## config.mk

```make
export PLATFORM = ihp-sg13g2
export DESIGN_NAME = seg7_scan_ctrl
export DESIGN_NICKNAME = d
export VERILOG_FILES = /design/src/rtl/seg7_pkg.sv /design/src/rtl/seg7_hex_decode.sv /design/src/rtl/seg7_scan_ctrl.sv
export SDC_FILE = /design/constraint.sdc
export NUM_CORES = 1
export LEC_CHECK = 0
export BUFFER_PORTS_ARGS = -buffer_cell sg13g2_buf_1
export CORE_MARGIN = 20
export CORE_UTILIZATION = 53
export CTS_BUF_LIST = sg13g2_buf_4 sg13g2_buf_8
export DETAILED_ROUTE_END_ITERATION = 7
export PLACE_DENSITY = 0.79
export REMOVE_ABC_BUFFERS = 1
export SLEW_MARGIN = 20
export SYNTH_ARGS = -nofsm -noshare
export SYNTH_HDL_FRONTEND = slang
export SYNTH_SLANG_ARGS = --single-unit
export TNS_END_PERCENT = 100
```

## constraint.sdc

```tcl
create_clock -name clk -period 1.2 [get_ports clk]
set_input_delay 0.06 -clock clk [delete_from_list [all_inputs] [get_ports clk]]
set_output_delay 0.06 -clock clk [all_outputs]
set_load 0.1 [all_outputs]
```

## src/rtl/seg7_pkg.sv

```systemverilog
// Shared types and constants for the seven-segment display blocks.
// Cathode patterns are active low with bit 7 = dp, bits 6:0 = g..a.
package seg7_pkg;

    localparam int unsigned NUM_DIGITS = 4;
    localparam int unsigned NIB_W      = 4;
    localparam int unsigned DIG_W      = NUM_DIGITS * NIB_W;
    localparam int unsigned SEG_W      = 8;

    localparam logic [SEG_W-1:0] SEG_0 = 8'hC0;
    localparam logic [SEG_W-1:0] SEG_1 = 8'hF9;
    localparam logic [SEG_W-1:0] SEG_2 = 8'hA4;
    localparam logic [SEG_W-1:0] SEG_3 = 8'hB0;
    localparam logic [SEG_W-1:0] SEG_4 = 8'h99;
    localparam logic [SEG_W-1:0] SEG_5 = 8'h92;
    localparam logic [SEG_W-1:0] SEG_6 = 8'h82;
    localparam logic [SEG_W-1:0] SEG_7 = 8'hF8;
    localparam logic [SEG_W-1:0] SEG_8 = 8'h80;
    localparam logic [SEG_W-1:0] SEG_9 = 8'h90;
    localparam logic [SEG_W-1:0] SEG_A = 8'h88;
    localparam logic [SEG_W-1:0] SEG_B = 8'h83;
    localparam logic [SEG_W-1:0] SEG_C = 8'hA7;
    localparam logic [SEG_W-1:0] SEG_D = 8'hA1;
    localparam logic [SEG_W-1:0] SEG_E = 8'h86;
    localparam logic [SEG_W-1:0] SEG_F = 8'h8E;

    localparam logic [SEG_W-1:0]      SEG_OFF = 8'hFF;
    localparam logic [NUM_DIGITS-1:0] AN_OFF  = 4'hF;

    typedef logic [1:0] scan_idx_t;

    typedef enum logic {
        IDLE = 1'b0,
        PEND = 1'b1
    } hs_state_e;

    // Display image as held in the pending and active buffers.
    typedef struct packed {
        logic [DIG_W-1:0]      digits;
        logic [NUM_DIGITS-1:0] blank;
        logic [NUM_DIGITS-1:0] dp;
    } image_t;

    localparam image_t IMG_RESET = '{digits: '0, blank: 4'hF, dp: '0};

endpackage

```

## src/rtl/seg7_hex_decode.sv

```systemverilog
// Combinational hex nibble + decimal point to active-low cathode pattern.
module seg7_hex_decode
    import seg7_pkg::*;
(
    input  logic [NIB_W-1:0] nib,
    input  logic             dp,
    output logic [SEG_W-1:0] seg_c
);

    logic [6:0] pat;

    always_comb begin
        pat = SEG_OFF[6:0];
        case (nib)
            4'h0: pat = SEG_0[6:0];
            4'h1: pat = SEG_1[6:0];
            4'h2: pat = SEG_2[6:0];
            4'h3: pat = SEG_3[6:0];
            4'h4: pat = SEG_4[6:0];
            4'h5: pat = SEG_5[6:0];
            4'h6: pat = SEG_6[6:0];
            4'h7: pat = SEG_7[6:0];
            4'h8: pat = SEG_8[6:0];
            4'h9: pat = SEG_9[6:0];
            4'hA: pat = SEG_A[6:0];
            4'hB: pat = SEG_B[6:0];
            4'hC: pat = SEG_C[6:0];
            4'hD: pat = SEG_D[6:0];
            4'hE: pat = SEG_E[6:0];
            4'hF: pat = SEG_F[6:0];
            default: pat = SEG_OFF[6:0];
        endcase
        seg_c = {~dp, pat};
    end

endmodule

```

## src/rtl/seg7_scan_ctrl.sv

```systemverilog
// Four-digit seven-segment scan controller with dead time and frame-aligned
// double-buffered updates. Define SEG7_BLINK_EN to add per-digit blinking.
module seg7_scan_ctrl
    import seg7_pkg::*;
#(
    parameter int unsigned SCAN_DIV  = 100000,
    parameter int unsigned DEAD_CYC  = 2,
    parameter int unsigned BLINK_DIV = 25000000
) (
    input  logic                  clk,
    input  logic                  rst,
    input  logic                  load_valid,
    output logic                  load_ready,
    input  logic [DIG_W-1:0]      digits_in,
    input  logic [NUM_DIGITS-1:0] blank_in,
    input  logic [NUM_DIGITS-1:0] dp_in,
`ifdef SEG7_BLINK_EN
    input  logic [NUM_DIGITS-1:0] blink_in,
`endif
    output logic [NUM_DIGITS-1:0] an,
    output logic [SEG_W-1:0]      seg,
    output logic                  update_done
);

    localparam int unsigned CNT_W = (SCAN_DIV > 1) ? $clog2(SCAN_DIV) : 1;

    // Reject configurations where the dead time would swallow the whole slot.
    if ((SCAN_DIV < DEAD_CYC + 2) || (BLINK_DIV == 0)) begin : g_param_check
        $error("seg7_scan_ctrl: need SCAN_DIV >= DEAD_CYC+2 and BLINK_DIV > 0");
    end

    logic [CNT_W-1:0]      cnt;
    scan_idx_t             slot;
    logic                  term_c;
    logic                  frame_end_c;

    hs_state_e             state;
    hs_state_e             state_next;
    logic                  accept_c;
    logic                  commit_c;

    image_t                in_img;
    image_t                pend_img;
    image_t                act_img;
    logic [NUM_DIGITS-1:0] eff_blank;

    logic [NIB_W-1:0]      nib_c;
    logic                  dp_c;
    logic                  dark_c;
    logic [SEG_W-1:0]      dec_seg_c;
    logic [NUM_DIGITS-1:0] an_next;
    logic [SEG_W-1:0]      seg_next;

    assign term_c      = (cnt == CNT_W'(SCAN_DIV - 1));
    assign frame_end_c = term_c && (slot == scan_idx_t'(3));

    // Slot prescaler and digit index.
    always_ff @(posedge clk) begin
        if (rst) begin
            cnt  <= '0;
            slot <= '0;
        end else if (term_c) begin
            cnt  <= '0;
            slot <= slot + scan_idx_t'(1);
        end else begin
            cnt  <= cnt + CNT_W'(1);
        end
    end

    // Handshake state register.
    always_ff @(posedge clk) begin
        if (rst) begin
            state <= IDLE;
        end else begin
            state <= state_next;
        end
    end

    // Accept in IDLE; commit the pending image only on the last cycle of a frame.
    always_comb begin
        state_next = state;
        accept_c   = 1'b0;
        commit_c   = 1'b0;
        case (state)
            IDLE: begin
                if (load_valid) begin
                    accept_c   = 1'b1;
                    state_next = PEND;
                end
            end
            PEND: begin
                if (frame_end_c) begin
                    commit_c   = 1'b1;
                    state_next = IDLE;
                end
            end
            default: state_next = IDLE;
        endcase
    end

    always_ff @(posedge clk) begin
        if (rst) begin
            load_ready  <= 1'b1;
            update_done <= 1'b0;
        end else begin
            load_ready  <= (state_next == IDLE);
            update_done <= commit_c;
        end
    end

    always_comb begin
        in_img        = IMG_RESET;
        in_img.digits = digits_in;
        in_img.blank  = blank_in;
        in_img.dp     = dp_in;
    end

    // Pending and active image buffers.
    always_ff @(posedge clk) begin
        if (rst) begin
            pend_img <= IMG_RESET;
            act_img  <= IMG_RESET;
        end else begin
            if (accept_c) begin
                pend_img <= in_img;
            end
            if (commit_c) begin
                act_img <= pend_img;
            end
        end
    end

`ifdef SEG7_BLINK_EN
    localparam int unsigned BLK_W = (BLINK_DIV > 1) ? $clog2(BLINK_DIV) : 1;

    logic [BLK_W-1:0]      blink_cnt;
    logic                  blink_phase;
    logic [NUM_DIGITS-1:0] pend_blink;
    logic [NUM_DIGITS-1:0] act_blink;

    always_ff @(posedge clk) begin
        if (rst) begin
            blink_cnt   <= '0;
            blink_phase <= 1'b0;
        end else if (blink_cnt == BLK_W'(BLINK_DIV - 1)) begin
            blink_cnt   <= '0;
            blink_phase <= ~blink_phase;
        end else begin
            blink_cnt   <= blink_cnt + BLK_W'(1);
        end
    end

    // Blink mask travels through the same double buffer as the image.
    always_ff @(posedge clk) begin
        if (rst) begin
            pend_blink <= '0;
            act_blink  <= '0;
        end else begin
            if (accept_c) begin
                pend_blink <= blink_in;
            end
            if (commit_c) begin
                act_blink <= pend_blink;
            end
        end
    end

    assign eff_blank = act_img.blank | (blink_phase ? act_blink : '0);
`else
    assign eff_blank = act_img.blank;
`endif

    always_comb begin
        nib_c  = act_img.digits[{slot, 2'b00} +: NIB_W];
        dp_c   = act_img.dp[slot];
        dark_c = (cnt < CNT_W'(DEAD_CYC)) || eff_blank[slot];
    end

    seg7_hex_decode u_hex_decode (
        .nib   (nib_c),
        .dp    (dp_c),
        .seg_c (dec_seg_c)
    );

    always_comb begin
        an_next  = AN_OFF;
        seg_next = SEG_OFF;
        if (!dark_c) begin
            an_next  = ~(NUM_DIGITS'(1) << slot);
            seg_next = dec_seg_c;
        end
    end

    // Pin drivers: one cycle behind the prescaler/index that selects them.
    always_ff @(posedge clk) begin
        if (rst) begin
            an  <= AN_OFF;
            seg <= SEG_OFF;
        end else begin
            an  <= an_next;
            seg <= seg_next;
        end
    end

endmodule

```

## ihp-sg13g2_excerpts/config.mk

```make
# From ihp-sg13g2/config.mk (excerpt)
# A value set with ?= is a default, which the design's own settings replace.
export DONT_USE_CELLS += \
sg13g2_lgcp_1 \
sg13g2_sighold \
sg13g2_slgcp_1 \
sg13g2_dfrbp_2
export IO_PLACER_V ?= Metal2
export IO_PLACER_H ?= Metal3
export MIN_ROUTING_LAYER    ?= Metal2
export MAX_ROUTING_LAYER    ?= Metal5
```

## ihp-sg13g2_excerpts/tech.lef

```lef
# From ihp-sg13g2/lef/sg13g2_tech.lef (excerpt)
LAYER Metal2
  TYPE ROUTING ;
  DIRECTION VERTICAL ;
  PITCH 0.48 ;
  WIDTH 0.20 ;
END Metal2
LAYER Metal3
  TYPE ROUTING ;
  DIRECTION HORIZONTAL ;
  PITCH 0.42 ;
  WIDTH 0.20 ;
END Metal3
LAYER Metal4
  TYPE ROUTING ;
  DIRECTION VERTICAL ;
  PITCH 0.48 ;
  WIDTH 0.20 ;
END Metal4
LAYER Metal5
  TYPE ROUTING ;
  DIRECTION HORIZONTAL ;
  PITCH 0.42 ;
  WIDTH 0.20 ;
END Metal5
# From ihp-sg13g2/lef/sg13g2_stdcell.lef (excerpt)
SITE CoreSite
  CLASS CORE ;
  SIZE 0.48 BY 3.78 ;
END CoreSite
```

## ihp-sg13g2_excerpts/setRC.tcl

```tcl
# From ihp-sg13g2/setRC.tcl (excerpt)
# Resistance in kohm and capacitance in pF, per um of wire. Final timing uses extracted values instead.
set_layer_rc -layer Metal2 -resistance 2.53519E-03 -capacitance 1.69121E-04
set_layer_rc -layer Metal3 -resistance 1.54329E-03 -capacitance 1.82832E-04
set_layer_rc -layer Metal4 -resistance 6.31424E-04 -capacitance 1.66454E-04
set_layer_rc -layer Metal5 -resistance 6.84051E-04 -capacitance 8.57431E-05
set_wire_rc -signal -resistance 2.07259E-03 -capacitance 1.73072E-04
set_wire_rc -clock -resistance 2.48603E-03 -capacitance 1.44812E-04
```

## ihp-sg13g2_excerpts/cells.lib

```liberty
/* Excerpt of the cell library that the flow read, with its values unchanged. It holds, for a
   selection of cell families, the type with the most total area after synthesis of the first run.
   Some cells of the worst setup path after synthesis of the first run are included. Some of that
   path's arcs have their delay table, with only the index points near the path's slews and loads.
   Further tables are examples, with their first few index points only. Everything else is left out.
   */
/* ihp-sg13g2/lib/sg13g2_stdcell_typ_1p20V_25C.lib */
library (sg13g2_stdcell_typ_1p20V_25C) {
  delay_model : table_lookup;
  capacitive_load_unit (1,pf);
  leakage_power_unit : "1pW";
  time_unit : "1ns";
  voltage_unit : "1V";
  nom_temperature : 25;
  nom_voltage : 1.2;
  operating_conditions (sg13g2_stdcell_typ_1p20V_25C) {
    process : 1;
    temperature : 25;
    voltage : 1.2;
  }
  lu_table_template (TIMING_DELAY_7x7ds1) {
    variable_1 : input_net_transition;
    variable_2 : total_output_net_capacitance;
  }
  power_lut_template (passive_POWER_7x1ds1) {
    variable_1 : input_transition_time;
  }
  cell (sg13g2_dfrbpq_1) {
    area : 48.9888;
    cell_leakage_power : 510.516;
    pin (Q) {
      direction : "output";
      function : "IQ";
      timing () {
        related_pin : "CLK";
        timing_sense : non_unate;
        timing_type : rising_edge;
        cell_rise (TIMING_DELAY_7x7ds1) {
          index_1 ("0.0186, 0.0966, 0.174");
          index_2 ("0.001, 0.0234");
          values ( \
            "0.156312, 0.221556", \
            "0.193883, 0.259702", \
            "0.219552, 0.28525" \
          );
        }
      }
    }
    pin (CLK) {
      direction : "input";
      capacitance : 0.00276968;
      internal_power () {
        rise_power (passive_POWER_7x1ds1) {
          index_1 ("0.0186, 0.0966, 0.174");
          values ( \
            "0.0110468, 0.0106605, 0.0106869" \
          );
        }
      }
    }
    pin (D) {
      direction : "input";
      capacitance : 0.00141962;
    }
    pin (RESET_B) {
      direction : "input";
      capacitance : 0.00508666;
    }
    ff (IQ,IQN) {
      clear : "RESET_B'";
      clocked_on : "CLK";
      next_state : "D";
    }
  }
  cell (sg13g2_nand2_1) {
    area : 7.2576;
    cell_leakage_power : 81.2456;
    pin (Y) {
      direction : "output";
      function : "!(A*B)";
    }
    pin (A) {
      direction : "input";
      capacitance : 0.00288593;
    }
    pin (B) {
      direction : "input";
      capacitance : 0.00297812;
    }
  }
  cell (sg13g2_nand4_1) {
    area : 10.8864;
    pin (Y) {
      direction : "output";
      function : "!(A*B*C*D)";
      timing () {
        related_pin : "B";
        timing_sense : negative_unate;
        timing_type : combinational;
        cell_fall (TIMING_DELAY_7x7ds1) {
          index_1 ("0.0186, 0.0966");
          index_2 ("0.001, 0.0234, 0.039");
          values ( \
            "0.0712232, 0.249198, 0.371532", \
            "0.0971045, 0.281225, 0.404159" \
          );
        }
      }
      timing () {
        related_pin : "C";
        timing_sense : negative_unate;
        timing_type : combinational;
        cell_fall (TIMING_DELAY_7x7ds1) {
          index_1 ("0.0966, 0.174, 0.3294");
          index_2 ("0.001, 0.0234");
          values ( \
            "0.10484, 0.287102", \
            "0.122763, 0.31317", \
            "0.149237, 0.359991" \
          );
        }
      }
    }
    pin (A) {
      direction : "input";
      capacitance : 0.00287103;
    }
    pin (B) {
      direction : "input";
      capacitance : 0.00301034;
    }
    pin (C) {
      direction : "input";
      capacitance : 0.00302907;
    }
    pin (D) {
      direction : "input";
      capacitance : 0.00299934;
    }
  }
  cell (sg13g2_nor4_2) {
    area : 21.7728;
    pin (Y) {
      direction : "output";
      function : "!(A+B+C+D)";
      timing () {
        related_pin : "C";
        timing_sense : negative_unate;
        timing_type : combinational;
        cell_rise (TIMING_DELAY_7x7ds1) {
          index_1 ("0.0966, 0.174, 0.3294");
          index_2 ("0.001, 0.0468, 0.078");
          values ( \
            "0.115165, 0.392629, 0.577629", \
            "0.13108, 0.416917, 0.602156", \
            "0.153907, 0.466131, 0.653109" \
          );
        }
      }
    }
    pin (A) {
      direction : "input";
      capacitance : 0.00575888;
    }
    pin (B) {
      direction : "input";
      capacitance : 0.00571716;
    }
    pin (C) {
      direction : "input";
      capacitance : 0.00567206;
    }
    pin (D) {
      direction : "input";
      capacitance : 0.00553397;
    }
  }
  cell (sg13g2_o21ai_1) {
    area : 9.072;
    cell_leakage_power : 126.64;
    pin (Y) {
      direction : "output";
      function : "!((A1+A2)*B1)";
    }
    pin (A1) {
      direction : "input";
      capacitance : 0.00337155;
    }
    pin (A2) {
      direction : "input";
      capacitance : 0.0033406;
    }
    pin (B1) {
      direction : "input";
      capacitance : 0.00320963;
    }
  }
  cell (sg13g2_xnor2_1) {
    area : 14.5152;
    pin (Y) {
      direction : "output";
      function : "!(A^B)";
      timing () {
        related_pin : "B";
        timing_sense : non_unate;
        timing_type : combinational;
        cell_rise (TIMING_DELAY_7x7ds1) {
          index_1 ("0.0966, 0.174");
          index_2 ("0.001, 0.0234");
          values ( \
            "0.0754391, 0.216223", \
            "0.0931871, 0.250497" \
          );
        }
      }
    }
    pin (A) {
      direction : "input";
      capacitance : 0.00562179;
    }
    pin (B) {
      direction : "input";
      capacitance : 0.00508831;
    }
  }
}
```

## The excerpt's cells in the synthesized netlist of the first run

Cells by type:

| cell type | number | area (sq um) |
|---|---|---|
| dfrbpq_1 | 82 | 4017.1 |
| nand2_1 | 80 | 580.6 |
| o21ai_1 | 28 | 254.0 |
| xnor2_1 | 6 | 87.1 |
| nand4_1 | 4 | 43.5 |
| nor4_2 | 1 | 21.8 |
| other types (24) | 177 | 1750.7 |
| total | 378 | 6754.9 |

## Cell delays on the worst setup path before layout of the first run

Ideal clock, no wire load.

- Kind: reg-to-reg
- Launch clock arrival: 0.0000 ns

Arc by arc:

| cell type | timing arc | edge in and out | input slew (ns) | output load (pF) | arc delay (ns) |
|---|---|---|---|---|---|
| dfrbpq_1 | CLK -> Q | rise -> rise | 0.0000 | 0.0200 | 0.2025 |
| nand4_1 | B -> Y | rise -> fall | 0.0900 | 0.0085 | 0.1563 |
| nor4_2 | C -> Y | fall -> rise | 0.1359 | 0.0300 | 0.3016 |
| nand4_1 | C -> Y | rise -> fall | 0.3122 | 0.0051 | 0.1842 |
| xnor2_1 | B -> Y | fall -> rise | 0.1197 | 0.0023 | 0.0892 |
| nor2b_1 | B_N -> Y | rise -> rise | 0.0664 | 0.0014 | 0.0949 |

- Data arrival time: 1.0286 ns
- Data required time: 1.0800 ns
- Path slack: 0.0514 ns

==> impl_summary.txt, run 1 <==
----------------------------------------------------
[STA]
  Final setup vio count ... 0
  Setup TNS after final layout ... 0 ps
  Final Worst Setup Slack ... 20.4 ps
  Number of endpoints with negative hold slack in the final report ... 0
  Max-slew violation total from the final report ... 0
  Maximum frequency from static timing analysis ... 848 MHz
  Fraction of the cycle the final worst path needs ... 98.3%
  Clock tree skew after final layout ... 4.60 ps
  Transition time of the tightest slew-check pin ... 430 ps
  Max-fanout violation count ... 1
  Normalized max-slew margin ... 82.9%
  Unrepaired setup endpoints after global routing ... true
  Tmin final ... 1180 ps

[Routing]
  Drt pass-1 iters ... 4
  Final routed DRC violation total ... 0
  Post-DRT Antenna Nets ... 0
  DRC violation total after the first TritonRoute iteration ... 141
  Post-Route WL ... 11100 um
  Mean number of vias per cell ... 4.95
  Via count ... 2933
  Routed length per placed instance ... 18.7 um

[Setup path]
  Critical-path maximum fanout ... 8
  Critical path start-end classification ... flop to flop
  Worst setup slack for register-to-register paths ... 20 ps
  Cell with the biggest individual delay on the critical path ... sg13g2_dfrbpq_2
  Category of the worst setup path capture point ... flop
  Data required time at the worst endpoint ... 1410 ps
  Startpoint of the most critical register-to-register path ... slot[0]$_SDFFE_PP0P_
  Cell breakdown of the critical path ... buf_8 > and2_1 > and4_1 > nand3_1 > buf_2 > buf_4 > o21ai_1
  Setup crit start kind ... flop
  Critical path data arrival time ... 1390 ps
  Worst path max stage delay ... 200 ps
  Depth of the worst register-to-register path ... 7
  Critical register-to-register path endpoint ... act_img[23]$_SDFFE_PP0P_

[Layout]
  Sequential cell area ... 4030 um2
  FILL cells ... 566
  Area of combinational cells with multiple inputs ... 2390 um2
  Area Growth Syn to Fin ... 31.8%
  Share of cells above drive strength 1 ... 9.61%
  Antenna diode count ... 0
  Fin area ... 8900 um2
  Fin util ... 72.3%
  Net count, final ... 608

[Synthesis]
  Sequential share of the synthesized area ... 59.5%
  Area fraction of the dominant cell type after synthesis ... 59.5%
  Synthesized netlist cell count ... 378
  Leading post-synthesis cells by cell area ... sg13g2_dfrbpq_1 59%, sg13g2_nand2_1 8.6%, sg13g2_o21ai_1 3.8%
  Post-Synthesis Mean Instance Area ... 17.9 um2
  Most instantiated flip-flop cell in the synthesis netlist ... sg13g2_dfrbpq_1
  Synthesis-stage register bit count ... 82
  Cell variety after synth ... 30
  Cell Area, Synth ... 6760 um2
  Cell taking the most area after synthesis ... sg13g2_dfrbpq_1
  Warning count from the yosys run ... 2

[Status]
  Failing checks ... max-fanout violations
  Outcome ... finished with violations

[Placed design]
  Final weighted congestion in routability-driven placement ... 0.499
  Setup slack at placement ... -64.3 ps
  Detailed-placement wirelength estimate ... 8130 um
  Cell area after placement ... 7850 um2
  Number of port buffers ... 40

[Clock network]
  Maximum clock insertion buffer count ... 2
  CTS tree ... built
  Cell chosen for the clock root ... sg13g2_buf_4
  H-tree levels ... 4
  Number of buffers created by CTS ... 17
  Clock network latency to the later pin of the worst-skew pair ... 340 ps
  Reg clk slew, reported paths ... 40 ps
  Sinks on the clock net ... 82

[Floorplan]
  X dimension of the die ... 153 um
  Placement row count ... 29
  DIE HEIGHT ... 153 um
  Die outline area ... 23400 um2
  Ports placed on the boundary ... 41
  Placeable core area ... 12300 um2
  TAP cells ... 0
  Effective utilization at floorplan ... 54.9%

[Power and ir drop]
  Power dissipated by switching net loads ... 0.883 mW
  Clk pwr share ... 31.0%
  Worst VDD drop ... 0.00946 V
  Internal Dissipation ... 4.82 mW
  Static leakage ... 266 nW
  Power per unit of standard cell area ... 641 nW/um2
  Switching share of total power ... 15.5%
  Share of total power in combinational logic ... 4.3%
  Sequential share of power ... 64.7%

[Worst hold path]
  Hold-critical path depth ... 2
  Hold path startpoint ... rst
  Hold Path End ... pend_img[7]$_SDFFE_PP1P_
  Worst Hold Class ... input pin to flop

[Global routing]
  Wire length of the first global-routing pass ... 17600 um
  GRT Util Overall ... 6.59%
  Overall overflow remaining after global route ... 0
  Number of global-route vias before repair ... 3012
  Number of antenna violations at the first check in global routing ... 0
  Maximum number of pins on one net before global-route repair ... 17

[Job]
  Number of max-capacitance violations reported ... 0

----------------------------------------------------
[layout by cell type, fill, tap and decap left out, types with 5 or more instances in the layout]
cell type	netlist	layout
sg13g2_inv_1	35	48
sg13g2_and4_1	5	5
sg13g2_xnor2_1	6	6
sg13g2_buf_1	13	75
sg13g2_buf_4	0	5
sg13g2_buf_2	4	14
sg13g2_a21oi_1	23	23
sg13g2_nand2_1	80	80
sg13g2_buf_8	2	19
sg13g2_nor2_1	20	19
sg13g2_o21ai_1	28	28
sg13g2_nand3_1	18	18
sg13g2_dfrbpq_2	0	8
sg13g2_dfrbpq_1	82	74
sg13g2_mux4_1	6	6
sg13g2_nor2b_1	7	5
sg13g2_tiehi	1	82
sg13g2_and2_1	8	8
sg13g2_xor2_1	12	12
sg13g2_dlygate4sd3_1	0	26
[kinds of logic (layout without fill, tap and decap cells)]
family                 after synthesis  count (layout)  synth area share, %
multiplexers                         6               6                 3.38
buffers and inverters               54             188                 5.45
other                                1              82                0.107
AND/OR/NAND/NOR                    160             160                 19.8
flip-flops                          82              82                 59.5
XOR/XNOR                            18              18                 3.87
AO/OA/AOI/OAI                       57              57                 7.89
[worst max-delay path: cells and delay by family (launching register included)]
family	cells	cell delay, ps
AO/OA/AOI/OAI	1	80
buffers and inverters	3	340
flip-flops	1	200
AND/OR/NAND/NOR	3	430
[layout make-up]
| type | count | share of cell area (%) |
|---|---|---|
| Tie cell | 82 | 6.68 |
| Multi-Input combinational cell | 241 | 26.9 |
| Timing Repair Buffer | 122 | 13.8 |
| Sequential cell | 82 | 45.3 |
| Clock inverter | 14 | 0.856 |
| Inverter | 35 | 2.16 |
| Clock buffer | 17 | 4.40 |
[sequential cells by signal, summed over array words and instances, names as in the netlist]
name and cells:
cnt 17, pend_img 24, update_done 1, load_ready 1, an 4, eff_blank 4
act_img 20, slot 2, seg 8, state 1
[power groups by stage]
stage                     logic (mW)  clock network [mW]  registers (mW)
after floorplan               0.0993                   0            3.73
after global placement         0.174                   0            3.73
after detailed placement       0.180                   0            3.73
after CTS                      0.233                1.80            3.69
after global routing           0.273                1.90            3.69
final                          0.243                1.77            3.69
[synth_stat cells (all sizes together) (5+ instances only)]
master and instances:
nand2 80, dfrbpq 82, nand3 18, xnor2 6
o21ai 28, inv 35, a21oi 24, and2 8
buf 19, xor2 12, and4 5, nor2 22
nor2b 7, mux4 6
[worst max-delay path by stage]
stage	from	endpoint	slack (ps)	cells after the start
6_report	slot[0]$_SDFFE_PP0P_	act_img[23]$_SDFFE_PP0P_	20	7
5_1_grt	slot[0]$_SDFFE_PP0P_	act_img[21]$_SDFFE_PP0P_	-60	7
4_1_cts	cnt[7]$_SDFF_PP0_	act_img[10]$_SDFFE_PP0P_	-10	6
3_5_place_dp	cnt[11]$_SDFF_PP0_	act_img[10]$_SDFFE_PP0P_	-60	6
3_3_place_gp	cnt[11]$_SDFF_PP0_	act_img[21]$_SDFFE_PP0P_	-2	6
2_1_floorplan	slot[0]$_SDFFE_PP0P_	eff_blank[0]$_SDFFE_PP1P_	-370	5
[repair_timing]
| action | in CTS | in global routing |
|---|---|---|
| pin swaps | 2 | 12 |
| hold buffers | 26 | 0 |
| resized for setup | 5 | 21 |
| setup buffers | 1 | 9 |
| endpoints found under the setup margin | 25 | 41 |
| endpoints found under the hold margin | 26 | 0 |
[metrics by stage]
stage                     hold WS [ps]  std cells  total power [mW]
after CTS                         40.8        584              5.72
after detailed placement           230        526              3.91
after global routing              19.1        593              5.87
after global placement             224        526              3.90
final                             36.4        593              5.71
after floorplan                    113        440              3.83
[routing by layer]
metal   vias up  wire [um]  global-route usage (%)
Metal5        -          0                       0
Metal3       49       4270                    9.06
Metal4        0        358                   0.195
Metal1     1644          -                       -
Metal2     1240       6440                    18.3
Power figures use the tool's default switching activity.
==> run 2: changes to the inputs <==
--- a/config.mk
+++ b/config.mk
@@ -11,6 +11,7 @@
 export CTS_BUF_LIST = sg13g2_buf_4 sg13g2_buf_8
 export DETAILED_ROUTE_END_ITERATION = 7
 export PLACE_DENSITY = 0.79
+export RECOVER_POWER = 100
 export REMOVE_ABC_BUFFERS = 1
 export SLEW_MARGIN = 20
 export SYNTH_ARGS = -nofsm -noshare
==> run 2 against run 1 <==
Net effect: the flow still finishes with violations (max-fanout violations); worst hold slack lost 4.9 ps; combinational power is essentially flat; non-clock buffer count unchanged; sequential cell count stayed put; critical path depth unchanged; largest power group unchanged; highest routed layer unchanged.
==> impl_summary.txt, run 2 (synthesis results as in run 1) <==
----------------------------------------------------
[Placed design]
  Number of port buffers ... 40 (unchanged)
  Cell area after placement ... 7850 um2 (unchanged)
  Number of placed instances, taps included ... 526 (unchanged)
  Final weighted congestion in routability-driven placement ... 0.499 (unchanged)
  Setup slack at placement ... -64.3 ps (unchanged)
  Detailed-placement wirelength estimate ... 8130 um (unchanged)

[Power and ir drop]
  Static leakage ... 265 nW (was 266 nW)
  Share of total power in combinational logic ... 4.2% (was 4.3%)
  Internal Dissipation ... 4.82 mW (about the same)
  Power per unit of standard cell area ... 642 nW/um2 (was 641 nW/um2)
  Worst VDD drop ... 0.00946 V (about the same)
  Sequential share of power ... 64.7% (about the same)
  Clk pwr share ... 31.1% (was 31.0%)
  Switching share of total power ... 15.5% (about the same)
  Power dissipated by switching net loads ... 0.885 mW (was 0.883 mW)

[Worst hold path]
  Hold path startpoint ... rst (unchanged)
  Hold Path End ... pend_img[7]$_SDFFE_PP1P_ (unchanged)
  Worst Hold Class ... input pin to flop (unchanged)
  Hold-critical path depth ... 2 (unchanged)

[Clock network]
  Reg clk slew, reported paths ... 30 ps (was 40 ps)
  Cell chosen for the clock root ... sg13g2_buf_4 (unchanged)
  Sinks on the clock net ... 82 (unchanged)
  CTS tree ... built (unchanged)
  Maximum clock insertion buffer count ... 2 (unchanged)
  Number of buffers created by CTS ... 17 (unchanged)
  H-tree levels ... 4 (unchanged)
  Clock network latency to the later pin of the worst-skew pair ... 340 ps (about the same)

[Routing]
  Routed length per placed instance ... 18.7 um (about the same)
  DRC violation total after the first TritonRoute iteration ... 148 (was 141)
  Metal4 WL post-DR ... 312 um (was 358 um)
  Post-DRT Antenna Nets ... 0 (unchanged)
  Wire length on Metal2 ... 6500 um (was 6440 um)
  Final routed DRC violation total ... 0 (unchanged)
  Via count ... 2952 (was 2933)
  Drt pass-1 iters ... 4 (unchanged)
  Post-Route WL ... 11100 um (about the same)
  Total length of routed Metal3 wires ... 4260 um (was 4270 um)
  Mean number of vias per cell ... 4.98 (was 4.95)

[Floorplan]
  Die outline area ... 23400 um2 (unchanged)
  Placeable core area ... 12300 um2 (unchanged)
  DIE HEIGHT ... 153 um (unchanged)
  Placement row count ... 29 (unchanged)
  Effective utilization at floorplan ... 54.9% (unchanged)
  TAP cells ... 0 (unchanged)
  Ports placed on the boundary ... 41 (unchanged)
  X dimension of the die ... 153 um (unchanged)

[Global routing]
  Most crowded layer after global routing ... Metal2 (unchanged)
  Overall overflow remaining after global route ... 0 (unchanged)
  Wire length of the first global-routing pass ... 17600 um (unchanged)
  Metal3 Usage GRT ... 9.06% (unchanged)
  Maximum number of pins on one net before global-route repair ... 17 (unchanged)
  Global-route Metal2 utilization ... 18.3% (unchanged)
  GRT Util Overall ... 6.59% (unchanged)
  Number of global-route vias before repair ... 3012 (unchanged)
  Grt Metal4 use ... 0.195% (unchanged)
  Number of antenna violations at the first check in global routing ... 0 (unchanged)

[Setup path]
  Critical register-to-register path endpoint ... act_img[23]$_SDFFE_PP0P_ (unchanged)
  Critical path data arrival time ... 1390 ps (about the same)
  Setup crit start kind ... flop (unchanged)
  Category of the worst setup path capture point ... flop (unchanged)
  Worst setup slack for register-to-register paths ... 20 ps (about the same)
  Critical-path maximum fanout ... 8 (unchanged)
  Critical path start-end classification ... flop to flop (unchanged)
  Depth of the worst register-to-register path ... 7 (unchanged)
  Data required time at the worst endpoint ... 1410 ps (about the same)
  Startpoint of the most critical register-to-register path ... slot[0]$_SDFFE_PP0P_ (unchanged)

[STA]
  Number of endpoints with negative hold slack in the final report ... 0 (unchanged)
  Maximum frequency from static timing analysis ... 849 MHz (was 848 MHz)
  Unrepaired setup endpoints after global routing ... true (unchanged)
  Clock tree skew after final layout ... 4.62 ps (was 4.60 ps)
  Max-slew violation total from the final report ... 0 (unchanged)
  Final Worst Setup Slack ... 21.8 ps (was 20.4 ps)
  Setup TNS after final layout ... 0 ps (unchanged)
  Fraction of the cycle the final worst path needs ... 98.2% (was 98.3%)
  Normalized max-slew margin ... 82.9% (unchanged)
  Transition time of the tightest slew-check pin ... 430 ps (unchanged)
  Max-fanout violation count ... 1 (unchanged)
  Tmin final ... 1180 ps (about the same)
  Final setup vio count ... 0 (unchanged)

[Layout]
  Regs by FF count ... pend_img x24, act_img x20, cnt x17 (unchanged)
  Number of non-filler instances in the completed layout ... 593 (unchanged)
  Share of cells above drive strength 1 ... 8.94% (was 9.61%)
  Area Growth Syn to Fin ... 31.7% (was 31.8%)
  Most used cells in the layout excluding fill and tap cells ... 82 x sg13g2_tiehi, 80 x sg13g2_nand2_1, 78 x sg13g2_buf_1 (was 82 x sg13g2_tiehi, 80 x sg13g2_nand2_1, 75 x sg13g2_buf_1)
  FILL cells ... 568 (was 566)
  Flip-flop count of the largest register after layout ... 24 (unchanged)
  Fin util ... 72.3% (about the same)
  Antenna diode count ... 0 (unchanged)
  Largest Register ... pend_img (unchanged)
  Leading cell type in the layout, fill and taps excluded ... sg13g2_tiehi (unchanged)
  Fin area ... 8900 um2 (about the same)
  Net count, final ... 608 (unchanged)

[Status]
  Outcome ... finished with violations (unchanged)
  Failing checks ... max-fanout violations (unchanged)

[Job]
  Number of max-capacitance violations reported ... 0 (unchanged)

----------------------------------------------------
==> run 2: changes by cell type in the layout (fill, tap and decap cells not counted) <==
cell and delta:
sg13g2_buf_1 +3, sg13g2_inv_2 -1, sg13g2_inv_1 +1, sg13g2_buf_2 -3
==> run 2: cell type report <==
type / count / area [um2] / area share, %
inverters: 35 / 191 / 2.14
tie cells: 82 / 595 / 6.69
clock buffers: 17 / 392 / 4.41
multi-input cells: 241 / 2390 / 26.9
repair buffers: 122 / 1220 / 13.7
flip-flops and latches: 82 / 4030 / 45.3
clock inverters: 14 / 76.2 / 0.857
==> run 2: timing repair <==
item                                    4_1_cts  5_1_grt
endpoints found under the setup margin       25       41
pin swaps                                     2       12
endpoints found under the hold margin        26        0
gates resized for setup                       5       21
hold buffers                                 26        0
setup buffers                                 1        9
==> run 2: per-layer routing <==
| metal | part of all wire [%] | vias to the layer above |
|---|---|---|
| Metal5 | 0 | - |
| Metal4 | 2.8 | 0 |
| Metal3 | 38 | 53 |
| Metal2 | 59 | 1256 |
| Metal1 | - | 1643 |
==> run 2: worst max-delay path, stage by stage (launching register included) <==
cell and delay (ps):
sg13g2_dfrbpq_2 200, sg13g2_buf_8 100, sg13g2_and2_1 100, sg13g2_and4_1 180, sg13g2_nand3_1 150, sg13g2_buf_2 140, sg13g2_buf_4 100, sg13g2_o21ai_1 80
==> run 2: how the worst max path moves through the flow <==
stage	startpoint	endpoint	slack (ps)	depth (start not counted)
5_1_grt	slot[0]$_SDFFE_PP0P_	act_img[21]$_SDFFE_PP0P_	-60	7
3_3_place_gp	cnt[11]$_SDFF_PP0_	act_img[21]$_SDFFE_PP0P_	-2	6
3_5_place_dp	cnt[11]$_SDFF_PP0_	act_img[10]$_SDFFE_PP0P_	-60	6
4_1_cts	cnt[7]$_SDFF_PP0_	act_img[10]$_SDFFE_PP0P_	-10	6
6_report	slot[0]$_SDFFE_PP0P_	act_img[23]$_SDFFE_PP0P_	20	7
2_1_floorplan	slot[0]$_SDFFE_PP0P_	eff_blank[0]$_SDFFE_PP1P_	-370	5
==> run 2: per-stage QoR <==
step	total power [mW]	hold WS, ps
after detailed placement	3.91	230
final	5.71	31.5
after global routing	5.87	19.1
after floorplan	3.83	113
after global placement	3.90	224
after CTS	5.72	40.8
==> run 2: power groups by stage <==
stage	Combinational (mW)	Sequential, mW	Clock [mW]
floorplan	0.0993	3.73	0
global placement	0.174	3.73	0
detailed placement	0.180	3.73	0
CTS	0.233	3.69	1.80
global route	0.271	3.69	1.90
finish	0.241	3.69	1.77
==> run 3: changes to the inputs <==
--- a/config.mk
+++ b/config.mk
@@ -11,7 +11,7 @@
 export CTS_BUF_LIST = sg13g2_buf_4 sg13g2_buf_8
 export DETAILED_ROUTE_END_ITERATION = 7
 export PLACE_DENSITY = 0.79
-export RECOVER_POWER = 100
+export RECOVER_POWER = 50
 export REMOVE_ABC_BUFFERS = 1
 export SLEW_MARGIN = 20
 export SYNTH_ARGS = -nofsm -noshare
==> run 3 against run 2 <==
Net effect: the run still ends with max-fanout violations unresolved; wire length unchanged; core utilization about the same; via count unchanged; count of clock-buffer cells in the layout unchanged; global-route usage unchanged; critical path depth unchanged; cell area about the same; final cell count unchanged; non-clock buffer count unchanged; power about the same; maximum frequency about the same.
==> impl_summary.txt, run 3 (synthesis results as in run 1) <==
----------------------------------------------------
[Status]
  Outcome ... finished with violations (unchanged)
  Failing checks ... max-fanout violations (unchanged)

[Routing]
  Final routed DRC violation total ... 0 (unchanged)
  Mean number of vias per cell ... 4.98 (unchanged)
  Via count ... 2952 (unchanged)
  Drt pass-1 iters ... 4 (unchanged)
  Post-Route WL ... 11100 um (unchanged)
  Post-DRT Antenna Nets ... 0 (unchanged)
  Routed length per placed instance ... 18.7 um (unchanged)
  DRC violation total after the first TritonRoute iteration ... 148 (unchanged)

[STA]
  Max-fanout violation count ... 1 (unchanged)
  Normalized max-slew margin ... 82.9% (unchanged)
  Maximum frequency from static timing analysis ... 849 MHz (about the same)
  Transition time of the tightest slew-check pin ... 430 ps (unchanged)
  Max-slew violation total from the final report ... 0 (unchanged)
  Clock tree skew after final layout ... 4.62 ps (unchanged)
  Tmin final ... 1180 ps (about the same)
  Final setup vio count ... 0 (unchanged)
  Fraction of the cycle the final worst path needs ... 98.2% (about the same)
  Number of endpoints with negative hold slack in the final report ... 0 (unchanged)
  Final Worst Setup Slack ... 21.9 ps (was 21.8 ps)
  Unrepaired setup endpoints after global routing ... true (unchanged)

[Clock network]
  H-tree levels ... 4 (unchanged)
  Cell chosen for the clock root ... sg13g2_buf_4 (unchanged)
  Reg clk slew, reported paths ... 30 ps (about the same)
  Clock network latency to the later pin of the worst-skew pair ... 340 ps (about the same)
  Number of buffers created by CTS ... 17 (unchanged)
  CTS tree ... built (unchanged)
  Maximum clock insertion buffer count ... 2 (unchanged)
  Sinks on the clock net ... 82 (unchanged)

[Power and ir drop]
  Internal Dissipation ... 4.82 mW (unchanged)
  Post-layout total power ... 5.71 mW (about the same)
  Share of total power in combinational logic ... 4.2% (about the same)
  Static leakage ... 265 nW (about the same)
  Switching share of total power ... 15.5% (about the same)
  Power dissipated by switching net loads ... 0.885 mW (about the same)
  Sequential share of power ... 64.7% (about the same)
  Clk pwr share ... 31.1% (about the same)
  Power per unit of standard cell area ... 641 nW/um2 (was 642 nW/um2)
  Worst VDD drop ... 0.00946 V (unchanged)

[Setup path]
  Critical path start-end classification ... flop to flop (unchanged)
  Category of the worst setup path capture point ... flop (unchanged)
  Setup crit start kind ... flop (unchanged)
  Critical path data arrival time ... 1390 ps (about the same)
  Depth of the worst register-to-register path ... 7 (unchanged)
  Critical-path maximum fanout ... 8 (unchanged)
  Data required time at the worst endpoint ... 1410 ps (about the same)

[Global routing]
  Maximum number of pins on one net before global-route repair ... 17 (unchanged)
  Grt Metal4 use ... 0.195% (unchanged)
  Metal3 Usage GRT ... 9.06% (unchanged)
  Number of global-route vias before repair ... 3012 (unchanged)
  Number of antenna violations at the first check in global routing ... 0 (unchanged)
  Most crowded layer after global routing ... Metal2 (unchanged)
  GRT Util Overall ... 6.59% (unchanged)
  Overall overflow remaining after global route ... 0 (unchanged)
  Wire length of the first global-routing pass ... 17600 um (unchanged)
  Global-route Metal2 utilization ... 18.3% (unchanged)

[Placed design]
  Setup slack at placement ... -64.3 ps (unchanged)
  Final weighted congestion in routability-driven placement ... 0.499 (unchanged)
  Detailed-placement wirelength estimate ... 8130 um (unchanged)
  Number of port buffers ... 40 (unchanged)

[Layout]
  Fin util ... 72.3% (about the same)
  Largest Register ... pend_img (unchanged)
  Area Growth Syn to Fin ... 31.7% (about the same)
  Most used cells in the layout excluding fill and tap cells ... 82 x sg13g2_tiehi, 80 x sg13g2_nand2_1, 78 x sg13g2_buf_1 (unchanged)
  Antenna diode count ... 0 (unchanged)
  Flip-flop count of the largest register after layout ... 24 (unchanged)
  Regs by FF count ... pend_img x24, act_img x20, cnt x17 (unchanged)
  Leading cell type in the layout, fill and taps excluded ... sg13g2_tiehi (unchanged)
  Share of cells above drive strength 1 ... 9.11% (was 8.94%)
  FILL cells ... 568 (unchanged)
  Net count, final ... 608 (unchanged)

[Floorplan]
  Effective utilization at floorplan ... 54.9% (unchanged)
  Ports placed on the boundary ... 41 (unchanged)
  X dimension of the die ... 153 um (unchanged)
  TAP cells ... 0 (unchanged)
  Placement row count ... 29 (unchanged)
  Placeable core area ... 12300 um2 (unchanged)
  Die outline area ... 23400 um2 (unchanged)
  DIE HEIGHT ... 153 um (unchanged)

[Job]
  Number of max-capacitance violations reported ... 0 (unchanged)

[Worst hold path]
  Worst Hold Class ... input pin to flop (unchanged)
  Hold-critical path depth ... 2 (unchanged)

----------------------------------------------------
[run 3: cell count changes in the layout (fill, tap and decap cells not counted)]
cell / change
sg13g2_inv_1: -1
sg13g2_inv_2: +1
[run 3: through the flow]
stage	instance area, um2	instances	TNS [ps]	hold WS (ps)
6_report	8900	593	0	31.5
5_1_grt	8900	593	-919	19.1
3_5_place_dp	7850	526	-856	230
2_1_floorplan	7170	440	-8210	113
3_3_place_gp	7850	526	-1.84	224
4_1_cts	8770	584	-10.5	40.8
[run 3: final timing paths]
path,start,to,slack [ps]
hold / removal,rst,pend_img[7]$_SDFFE_PP1P_,30
hold reg to reg,act_img[2]$_SDFFE_PP0P_,act_img[2]$_SDFFE_PP0P_,290
setup / recovery,slot[0]$_SDFFE_PP0P_,act_img[23]$_SDFFE_PP0P_,20
setup reg to reg,slot[0]$_SDFFE_PP0P_,act_img[23]$_SDFFE_PP0P_,20
[run 3: final cells by class]
type                            count  area [um2]  area share (%)
Clock buffer                       17         392            4.40
Clock inverter                     14        76.2           0.856
Inverter                           35         192            2.16
Multi-Input combinational cell    241        2390            26.9
Sequential cell                    82        4030            45.3
Tie cell                           82         595            6.69
Timing Repair Buffer              122        1220            13.7
[run 3: layer usage]
layer	wire, um	share of wire (%)
Metal5	0	0
Metal4	312	2.8
Metal3	4260	38
Metal2	6500	59
[run 3: power groups by stage]
stage	logic [mW]	registers (mW)	clock network (mW)
2_1_floorplan	0.0993	3.73	0
3_3_place_gp	0.174	3.73	0
3_5_place_dp	0.180	3.73	0
4_1_cts	0.233	3.69	1.80
5_1_grt	0.271	3.69	1.90
6_report	0.241	3.69	1.77
[run 3: worst max-delay path: stages (launching register included)]
cell,delay (ps)
sg13g2_dfrbpq_2,200
sg13g2_buf_8,100
sg13g2_and2_1,100
sg13g2_and4_1,180
sg13g2_nand3_1,150
sg13g2_buf_2,140
sg13g2_buf_4,100
sg13g2_o21ai_1,80
[run 3: timing repair]
action | CTS | global route
hold endpoints to repair | 26 | 0
pin swaps | 2 | 12
hold buffers | 26 | 0
endpoints found under the setup margin | 25 | 41
resized for setup | 5 | 21
setup buffers | 1 | 9
